`src/rtl/systolic_pkg.sv`:
```
// Shared types and helpers for the systolic multiply sequencer: state encoding,
// sizing helpers and the lane-skew addressing used to feed the array edges.
package systolic_pkg;

  typedef enum logic [2:0] {
    IDLE,
    CLEAR,
    FEED,
    CAPTURE,
    OUTPUT
  } state_e;

  function automatic int feed_cycles(input int dim);
    return 3 * dim - 2;
  endfunction

  function automatic int count_width(input int n);
    return (n > 1) ? $clog2(n) : 1;
  endfunction

  // Lane l carries element (t - l) of its row/column during feed step t.
  function automatic logic lane_active(input int t, input int lane, input int dim);
    return (t >= lane) && ((t - lane) < dim);
  endfunction

  // A is stored row-major as r*D+k; lane r at step t reads A[r][t-r].
  function automatic int a_addr(input int t, input int r, input int dim);
    return r * dim + (t - r);
  endfunction

  // B is stored as k*D+c; lane c at step t reads B[t-c][c].
  function automatic int b_addr(input int t, input int c, input int dim);
    return (t - c) * dim + c;
  endfunction

endpackage

```
`src/rtl/systolic_result_serializer.sv`:
```
// Snapshots the array result matrix and streams it out row-major over a
// valid/ready port, flagging the final element and pulsing done after it.
module systolic_result_serializer
  import systolic_pkg::*;
#(
  parameter int DIMENSION = 4,
  parameter int O_BITS    = 18
) (
  input  logic                                i_clock,
  input  logic                                i_reset,
  input  logic                                capture_i,
  input  logic                                start_i,
  input  logic [DIMENSION*DIMENSION*O_BITS-1:0] c_flat_i,
  input  logic                                ready_i,
  output logic [O_BITS-1:0]                   data_o,
  output logic                                valid_o,
  output logic                                last_o,
  output logic                                fin_o,
  output logic                                done_o
);

  localparam int NE = DIMENSION * DIMENSION;
  localparam int IW = count_width(NE);
  localparam logic [IW-1:0] IDX_LAST = IW'(NE - 1);

  logic [O_BITS-1:0] snap_q [NE];
  logic [IW-1:0]     idx_q;
  logic              valid_q;
  logic              done_q;
  logic              at_last;

  assign at_last = (idx_q == IDX_LAST);
  assign fin_o   = valid_q & ready_i & at_last;
  assign data_o  = valid_q ? snap_q[idx_q] : '0;
  assign valid_o = valid_q;
  assign last_o  = valid_q & at_last;
  assign done_o  = done_q;

  always_ff @(posedge i_clock) begin
    if (i_reset) begin
      idx_q   <= '0;
      valid_q <= 1'b0;
      done_q  <= 1'b0;
      for (int i = 0; i < NE; i++) snap_q[i] <= '0;
    end else begin
      done_q <= 1'b0;
      if (capture_i) begin
        for (int i = 0; i < NE; i++) snap_q[i] <= c_flat_i[i*O_BITS +: O_BITS];
      end
      if (start_i) begin
        idx_q   <= '0;
        valid_q <= 1'b1;
      end else if (valid_q && ready_i) begin
        // Index only moves on a handshake, so data holds steady under back-pressure.
        if (at_last) begin
          idx_q   <= '0;
          valid_q <= 1'b0;
          done_q  <= 1'b1;
        end else begin
          idx_q <= idx_q + 1'b1;
        end
      end
    end
  end

endmodule

```
`src/rtl/systolic_mm_ctrl.sv`:
```
// Sequencer for an output-stationary DxD systolic multiply array: buffers A/B,
// clears the PEs, streams skewed operands into the edges, then serializes C.
module systolic_mm_ctrl
  import systolic_pkg::*;
#(
  parameter int DIMENSION = 4,
  parameter int I_BITS    = 8,
  parameter int O_BITS    = 2 * I_BITS + $clog2(DIMENSION)
) (
  input  logic                                  i_clock,
  input  logic                                  i_reset,
  input  logic                                  i_start,
  input  logic                                  i_wr_en,
  input  logic                                  i_wr_sel,
  input  logic [$clog2(DIMENSION*DIMENSION)-1:0] i_wr_addr,
  input  logic [I_BITS-1:0]                     i_wr_data,
  output logic                                  o_busy,
  output logic                                  o_array_reset,
  output logic [DIMENSION*I_BITS-1:0]           o_a_edge,
  output logic [DIMENSION*I_BITS-1:0]           o_b_edge,
  input  logic [DIMENSION*DIMENSION*O_BITS-1:0] i_c_flat,
  output logic [O_BITS-1:0]                     o_c_data,
  output logic                                  o_c_valid,
  input  logic                                  i_c_ready,
  output logic                                  o_c_last,
  output logic                                  o_done
);

  localparam int NE          = DIMENSION * DIMENSION;
  localparam int AW          = $clog2(NE);
  localparam int FEED_CYCLES = feed_cycles(DIMENSION);
  localparam int TW          = count_width(FEED_CYCLES);
  localparam logic [TW-1:0] T_LAST = TW'(FEED_CYCLES - 1);

  state_e                      state_q;
  logic [TW-1:0]               t_q;
  logic [I_BITS-1:0]           a_buf_q [NE];
  logic [I_BITS-1:0]           b_buf_q [NE];
  logic [DIMENSION*I_BITS-1:0] a_edge_q, b_edge_q;
  logic [DIMENSION*I_BITS-1:0] a_edge_d, b_edge_d;
  logic                        busy_q;
  logic                        array_reset_q;
  logic                        capture;
  logic                        ser_fin;
  int                          next_t;

  // Edge lanes for the feed step that the next cycle will present.
  always_comb begin
    next_t   = (state_q == FEED) ? int'(t_q) + 1 : 0;
    a_edge_d = '0;
    b_edge_d = '0;
    for (int l = 0; l < DIMENSION; l++) begin
      if (lane_active(next_t, l, DIMENSION)) begin
        a_edge_d[l*I_BITS +: I_BITS] = a_buf_q[AW'(a_addr(next_t, l, DIMENSION))];
        b_edge_d[l*I_BITS +: I_BITS] = b_buf_q[AW'(b_addr(next_t, l, DIMENSION))];
      end
    end
  end

  always_ff @(posedge i_clock) begin
    if (i_reset) begin
      state_q       <= IDLE;
      t_q           <= '0;
      a_edge_q      <= '0;
      b_edge_q      <= '0;
      busy_q        <= 1'b0;
      array_reset_q <= 1'b1;
      for (int i = 0; i < NE; i++) begin
        a_buf_q[i] <= '0;
        b_buf_q[i] <= '0;
      end
    end else begin
      array_reset_q <= 1'b0;
      a_edge_q      <= '0;
      b_edge_q      <= '0;
      if (state_q == IDLE && i_wr_en) begin
        if (i_wr_sel) b_buf_q[i_wr_addr] <= i_wr_data;
        else          a_buf_q[i_wr_addr] <= i_wr_data;
      end
      case (state_q)
        IDLE: begin
          if (i_start) begin
            state_q       <= CLEAR;
            busy_q        <= 1'b1;
            array_reset_q <= 1'b1;
          end
        end
        CLEAR: begin
          state_q  <= FEED;
          t_q      <= '0;
          a_edge_q <= a_edge_d;
          b_edge_q <= b_edge_d;
        end
        FEED: begin
          if (t_q == T_LAST) begin
            state_q <= CAPTURE;
          end else begin
            t_q      <= t_q + 1'b1;
            a_edge_q <= a_edge_d;
            b_edge_q <= b_edge_d;
          end
        end
        CAPTURE: state_q <= OUTPUT;
        OUTPUT: begin
          if (ser_fin) begin
            state_q <= IDLE;
            busy_q  <= 1'b0;
          end
        end
        default: begin
          state_q <= IDLE;
          busy_q  <= 1'b0;
        end
      endcase
    end
  end

  assign capture = (state_q == CAPTURE);

  systolic_result_serializer #(
    .DIMENSION (DIMENSION),
    .O_BITS    (O_BITS)
  ) u_serializer (
    .i_clock   (i_clock),
    .i_reset   (i_reset),
    .capture_i (capture),
    .start_i   (capture),
    .c_flat_i  (i_c_flat),
    .ready_i   (i_c_ready),
    .data_o    (o_c_data),
    .valid_o   (o_c_valid),
    .last_o    (o_c_last),
    .fin_o     (ser_fin),
    .done_o    (o_done)
  );

  assign o_busy        = busy_q;
  assign o_array_reset = array_reset_q;
  assign o_a_edge      = a_edge_q;
  assign o_b_edge      = b_edge_q;

endmodule

```
`config.mk`:
```
export PLATFORM = ihp-sg13g2
export DESIGN_NAME = systolic_mm_ctrl
export DESIGN_NICKNAME = d
export VERILOG_FILES = /design/src/rtl/systolic_pkg.sv /design/src/rtl/systolic_result_serializer.sv /design/src/rtl/systolic_mm_ctrl.sv
export SDC_FILE = /design/constraint.sdc
export NUM_CORES = 1
export LEC_CHECK = 0
export ABC_AREA = 1
export BUFFER_PORTS_ARGS = -buffer_cell sg13g2_buf_2
export CAP_MARGIN = 20
export CELL_PAD_IN_SITES_DETAIL_PLACEMENT = 2
export CELL_PAD_IN_SITES_GLOBAL_PLACEMENT = 2
export CORE_MARGIN = 25
export CORE_UTILIZATION = 41
export CTS_CLUSTER_SIZE = 4
export DETAILED_ROUTE_END_ITERATION = 6
export PLACE_DENSITY_LB_ADDON = 0.1
export SLEW_MARGIN = 20
export SYNTH_ARGS = -nofsm -noshare
export SYNTH_HDL_FRONTEND = slang
export SYNTH_SLANG_ARGS = --single-unit
```
`constraint.sdc`:
```
create_clock -name i_clock -period 1.65 [get_ports i_clock]
set_input_delay 0.165 -clock i_clock [delete_from_list [all_inputs] [get_ports i_clock]]
set_output_delay 0.165 -clock i_clock [all_outputs]
set_load 0.02 [all_outputs]
```
==> qor.txt, run 1 <==
Final period util - 1.291
Wirelength per Cell - 47.22 um
Die Height - 420.3 um
# Taps - 0
Syn Area/Cell - 15.13 um^2
Max-slew violation count - 0
Sw frac - 0.2045
Largest net degree at the start of global routing - 17
Via count - 35.04k
H-tree lvl count - 5
Cell Area, Placed - 64290 um^2
CP Capture Point - o_c_data[8]
Worst-case reg-to-reg path depth - 8
R2r setup slk - 10 ps
Crit path max fanout - 8
Data arrival time of the critical path - 1970 ps
Metal3 WL - 94740 um
Final setup fails - 18
Area growth syn-to-layout - 41.85%
Terminus of the critical flop-to-flop path - u_serializer.snap_q[8][11]
Initial antenna violation count - 11
Outcome - complete, but fails checks
Dpl hpwl - 131200 um
Endpoints failing hold - 0
Failing checks - max-fanout violations, negative setup slack
Max-fanout violation count - 1
Cells after synthesis - 3716
DRC violations left - 0
Final wirelength - 255000 um
WL Metal4 - 27200 um
Cell Int Power - 0.04084 W
Max_slew headroom - 0.8474
Share of cells above drive strength 1 - 0.1719
CP endpoint kind - output port
Combinational power share - 0.074
Crit path launch type - register
Root Buffer - buf_16
GRT overflow - 0
Reg-to-reg startpoint - state_q[2]
Post-route cell area - 79750 um^2
Vias per cell - 6.489
Post-Place Worst Slack - -50.26 ps
Fin crit period - 2130 ps
Synthesized area - 56220 um^2
Clock Power Share - 0.511
Initial Util - 0.4149
Fill cells - 8083
Maxcap violations - 0
Yosys reg bits - 627
Core Box Area - 135500 um^2
Metal2 wire length - 132500 um
DIE AREA - 176700 um^2
Nets - 5696
Net Sw Power - 0.01050 W
First-pass GRT wire length - 315400 um
Antenna Nets Post-Route - 0
CTS tree - built
Max frequency - 469.4 MHz
Io pins - 393
1st-iter DRT viols - 3560
Die X - 420.3 um
CTS Buf Count - 206
WHS - 70.03 ps
Lkg Pwr - 4029 nW
Hold Crit Class - input pin to register
Worst-skew pair later-pin latency - 430 ps
VDD IR-drop max - 0.01900 V
Clock transition at path regs - 20 ps
Clk_skew - 20.54 ps
WS Path Type - register to output port
Hold path startpoint - i_wr_data[3]
RSZ-0062 raised after global routing - true
Number of global-route vias before repair - 34.24k
RePlAce Congestion - 0.5625
Drt pass-1 iters - 5
IO Port Bufs - 392
FP Rows - 97
Syn. warnings - 1
Sequential-to-total area share from yosys stat - 0.5463
# clock sinks - 627
Yosys cell types - 29
Least-Margin Pin Slew - 382.7 ps
Max Root-Sink Buffers - 4
Worst setup margin - -480.3 ps
Pwr dens - 643.7 nW/um^2
CP required - 1480 ps
Total GRT Usage - 0.1606
Seq pwr share - 0.416
[area by class of cell]
| class | count | area [um^2] | area share |
|---|---|---|---|
| antenna | 8 | 43.55 | 0.0005460 |
| clock buffer | 209 | 9480 | 0.1189 |
| clock inverter | 1 | 5.443 | 0.00006825 |
| inverter | 601 | 3487 | 0.04373 |
| multi-input combinational | 2228 | 18620 | 0.2335 |
| sequential | 627 | 30720 | 0.3852 |
| tie | 627 | 4551 | 0.05706 |
| timing repair buffer | 1099 | 12840 | 0.1611 |
[cell families after synthesis]
group / count (synthesis) / synth area share
flops: 627 / 0.5463
other cells: 1 / 0.0001291
compound gates: 761 / 0.1247
buf+inv: 860 / 0.1257
simple gates: 1466 / 0.2028
xor+xnor: 1 / 0.0002582
[how the worst min path moves through the flow]
| stage | to | slack (ps) | depth (start not counted) |
|---|---|---|---|
| 5_1_grt | u_serializer.snap_q[8][1] | -8 | 4 |
| 4_1_cts | u_serializer.snap_q[8][1] | 6 | 4 |
| 2_1_floorplan | u_serializer.snap_q[0][0] | 260 | 2 |
| 3_5_place_dp | a_buf_q[12][4] | 290 | 2 |
| 3_3_place_gp | a_buf_q[12][4] | 290 | 2 |
| 6_report | b_buf_q[11][3] | 70 | 3 |
[routing by layer]
metal,global-route usage,part of all wire,vias up
Metal1,-,-,14860
Metal2,0.4282,0.52,17850
Metal3,0.2202,0.37,2295
Metal5,0,0.0022,-
Metal4,0.01647,0.11,38
[power groups by stage]
| stage | logic, W | clock network (W) | registers [W] |
|---|---|---|---|
| floorplan | 0.00186 | 0 | 0.0214 |
| global route | 0.00403 | 0.0266 | 0.0214 |
| global placement | 0.00272 | 0 | 0.0214 |
| CTS | 0.00330 | 0.0251 | 0.0213 |
| detailed placement | 0.00277 | 0 | 0.0214 |
| finish | 0.00379 | 0.0262 | 0.0213 |
[cells in the final DEF, fill, tap and decap left out]
| cell type | instances |
|---|---|
| nand2_1 | 1020 |
| tiehi | 627 |
| dfrbpq_1 | 624 |
| o21ai_1 | 567 |
| inv_1 | 559 |
| buf_2 | 472 |
| dlygate4sd3_1 | 295 |
| nand3_1 | 244 |
| buf_1 | 236 |
| buf_16 | 215 |
| a21oi_1 | 123 |
| nor2_1 | 78 |
| nand2_2 | 52 |
| a22oi_1 | 52 |
| buf_8 | 50 |
| buf_4 | 40 |
| inv_4 | 35 |
| nor2_2 | 28 |
| a21oi_2 | 17 |
| nor2b_1 | 17 |
| nor3_1 | 15 |
| antennanp | 8 |
| inv_2 | 7 |
| nor3_2 | 4 |
| nor2b_2 | 3 |
| dfrbpq_2 | 3 |
| nand3b_1 | 2 |
| a221oi_1 | 2 |
| nand4_1 | 1 |
| xnor2_1 | 1 |
| inv_8 | 1 |
| nand2b_1 | 1 |
| nor4_1 | 1 |
[cells in the mapped netlist, drive strengths merged]
cell,n,share of area
a21oi,140,0.023
a221oi,2,0.00052
a22oi,52,0.010
buf,259,0.064
dfrbpq,627,0.55
inv,601,0.062
nand2,1072,0.14
nand2b,1,0.00016
nand3,244,0.039
nand3b,2,0.00045
nand4,1,0.00019
nor2,106,0.015
nor2b,20,0.0032
nor3,19,0.0033
nor4,1,0.00019
o21ai,567,0.091
tiehi,1,0.00013
xnor2,1,0.00026
[flip-flops by register name (all words and copies together), names as in the netlist, named ones only]
register / count
u_serializer.done_o: 1
o_busy: 1
state_q: 3
o_a_edge: 32
u_serializer.snap_q: 288
t_q: 4
u_serializer.idx_q: 4
u_serializer.valid_o: 1
b_buf_q: 128
o_array_reset: 1
o_b_edge: 32
a_buf_q: 128
[critical path, cell delays in order (launching register included)]
cell and delay (ps):
dfrbpq_2 270, buf_8 130, buf_4 120, nor2_1 70, nor2b_1 130, nand2_1 130
nand3_1 160, buf_1 150, nand3_1 130, a21oi_2 150, buf_8 120
[per-stage QoR]
| stage | TNS, ps | cells | power (W) | utilization |
|---|---|---|---|---|
| 6_report | -6152 | 5400 | 0.05134 | 0.5885 |
| 5_1_grt | -9287 | 5399 | 0.05201 | 0.5885 |
| 4_1_cts | -3915 | 5381 | 0.04973 | 0.5862 |
| 3_5_place_dp | -187.1 | 4873 | 0.02419 | 0.4744 |
| 3_3_place_gp | 0 | 4872 | 0.02412 | 0.4743 |
| 2_1_floorplan | 0 | 4342 | 0.02323 | - |
[repair_timing]
item	in CTS	in global routing
setup buffers	5	12
hold buffers	295	0
pin swaps	51	36
endpoints found under the hold margin	304	0
gates cloned	0	0
gates resized for setup	126	40
setup endpoints to repair	42	299
(Power assumes the default switching activity.)
==> inputs of run 2 (changes only) <==
==> constraint.sdc (replaced) <==
create_clock -name i_clock -period 1.65 [get_ports i_clock]
set_input_delay 0.165 -clock i_clock [delete_from_list [all_inputs] [get_ports i_clock]]
set_output_delay 0.165 -clock i_clock [all_outputs]
set_load 0.05 [all_outputs]
==> qor.txt, run 2 (synthesis gave the netlist of run 1 again) <==
# Taps - 0
Fin crit period - 1986 ps
Most frequent cells in the layout - nand2_1, tiehi, dfrbpq_1
Hold Crit Class - input pin to register
Setup_tns - -5007 ps
Worst-case reg-to-reg path depth - 10
Clk_skew - 22.71 ps
Maxcap violations - 0
Initial antenna violation count - 9
Vias per cell - 6.494
Die Height - 420.3 um
First-pass GRT wire length - 311200 um
Wirelength per Cell - 47.80 um
Max-slew violation count - 0
Hold EP - b_buf_q[7][2]
Reg-to-reg startpoint - state_q[0]
DIE AREA - 176700 um^2
Crit path max fanout - 8
Commonest non-fill, non-tap cell in the layout - nand2_1
Root Buffer - buf_16
Area growth syn-to-layout - 42.23%
Largest net degree at the start of global routing - 17
Biggest register - u_serializer.snap_q
Antenna Nets Post-Route - 0
Post-route cell area - 79970 um^2
Hold path startpoint - i_wr_data[2]
Crit path launch type - register
Initial Util - 0.4149
Dpl hpwl - 131700 um
VDD IR-drop max - 0.03413 V
CTS tree - built
IO Port Bufs - 392
Total power - 0.05146 W
Io pins - 393
R2r setup slk - -10 ps
FP Rows - 97
Max Root-Sink Buffers - 4
H-tree lvl count - 5
Total GRT Usage - 0.1581
Worst setup margin - -336.5 ps
Drt pass-1 iters - 5
Nets - 5687
Die X - 420.3 um
Least-Margin Pin Slew - 363.3 ps
Cell Area, Placed - 64290 um^2
Worst-skew pair later-pin latency - 420 ps
GRT overflow - 0
Lkg Pwr - 4023 nW
Final period util - 1.204
DRC violations left - 0
Terminus of the critical flop-to-flop path - u_serializer.snap_q[2][12]
CP endpoint kind - output port
CP required - 1480 ps
Final wirelength - 257700 um
Max_slew headroom - 0.8551
Clock transition at path regs - 20 ps
Max-fanout violation count - 1
Outcome - complete, but fails checks
CTS Buf Count - 206
# clock sinks - 627
Final setup fails - 19
Number of flip-flops in the largest register - 288
Max frequency - 503.4 MHz
Via count - 35.02k
RSZ-0062 raised after global routing - true
Data arrival time of the critical path - 1820 ps
Number of global-route vias before repair - 34.14k
WS Path Type - register to output port
Biggest regs - u_serializer.snap_q x288, a_buf_q x128, b_buf_q x128
Pwr dens - 643.5 nW/um^2
Failing checks - max-fanout violations, negative setup slack
Hold path cells - 3
1st-iter DRT viols - 3541
Core Box Area - 135500 um^2
Share of cells above drive strength 1 - 0.1748
Endpoints failing hold - 0
Fill cells - 8063
RePlAce Congestion - 0.5643
## run 2: metal layers
| layer | global-route usage | wire (um) | vias to the layer above |
|---|---|---|---|
| Metal4 | 0.01515 | 26360 | 51 |
| Metal3 | 0.2193 | 95940 | 2091 |
| Metal2 | 0.4186 | 134600 | 18015 |
| Metal5 | 0.0004977 | 830 | - |
| Metal1 | - | - | 14861 |
## run 2: metrics by stage
| step | setup slack, ps | hold slack [ps] | std cells | util |
|---|---|---|---|---|
| 3_3_place_gp | 44.15 | 286.9 | 4869 | 0.4744 |
| 3_5_place_dp | 7.127 | 289.9 | 4869 | 0.4744 |
| 2_1_floorplan | 340.1 | 264.4 | 4342 | - |
| 6_report | -336.5 | 61.67 | 5392 | 0.5901 |
| 5_1_grt | -453.5 | 9.144 | 5392 | 0.5901 |
| 4_1_cts | -188.2 | 3.487 | 5368 | 0.5861 |
## run 2: where the power goes
part	switching (W)	total, W	internal (W)
clock	0.00790	0.0263	0.0184
sequential	0.000177	0.0213	0.0212
combinational	0.00255	0.00384	0.00129
## run 2: worst max path at each step
stage                        start            to  slack (ps)  cells after the start
after floorplan           register  o_c_data[15]         340                     10
after global placement    register   o_c_data[8]          40                     10
after detailed placement  register   o_c_data[7]           7                     11
after CTS                 register   o_c_data[7]        -190                     11
after global routing      register   o_c_data[2]        -450                     10
final                     register  o_c_data[11]        -340                     10
## run 2: layout make-up
type | count | area, um^2 | share of cell area
sequential | 627 | 30720 | 0.3842
multi-input combinational | 2228 | 18670 | 0.2335
timing repair buffer | 1090 | 13000 | 0.1626
clock buffer | 209 | 9480 | 0.1186
tie | 627 | 4551 | 0.05690
inverter | 601 | 3485 | 0.04359
antenna | 9 | 48.99 | 0.0006126
clock inverter | 1 | 5.443 | 0.00006807
## run 2: what timing repair did
action / 4_1_cts / 5_1_grt
endpoints found under the hold margin: 291 / 3
resized for setup: 166 / 74
setup endpoints to repair: 19 / 125
setup buffers: 4 / 14
hold buffers: 287 / 3
pin swaps: 64 / 62
## run 2: critical path: stages, from the launching register on
cell	delay [ps]
dfrbpq_2	250
inv_4	80
buf_16	90
buf_8	90
buf_1	80
nand2_1	80
nand3_1	120
nand3_1	110
nand3_1	170
a21oi_2	180
buf_8	140
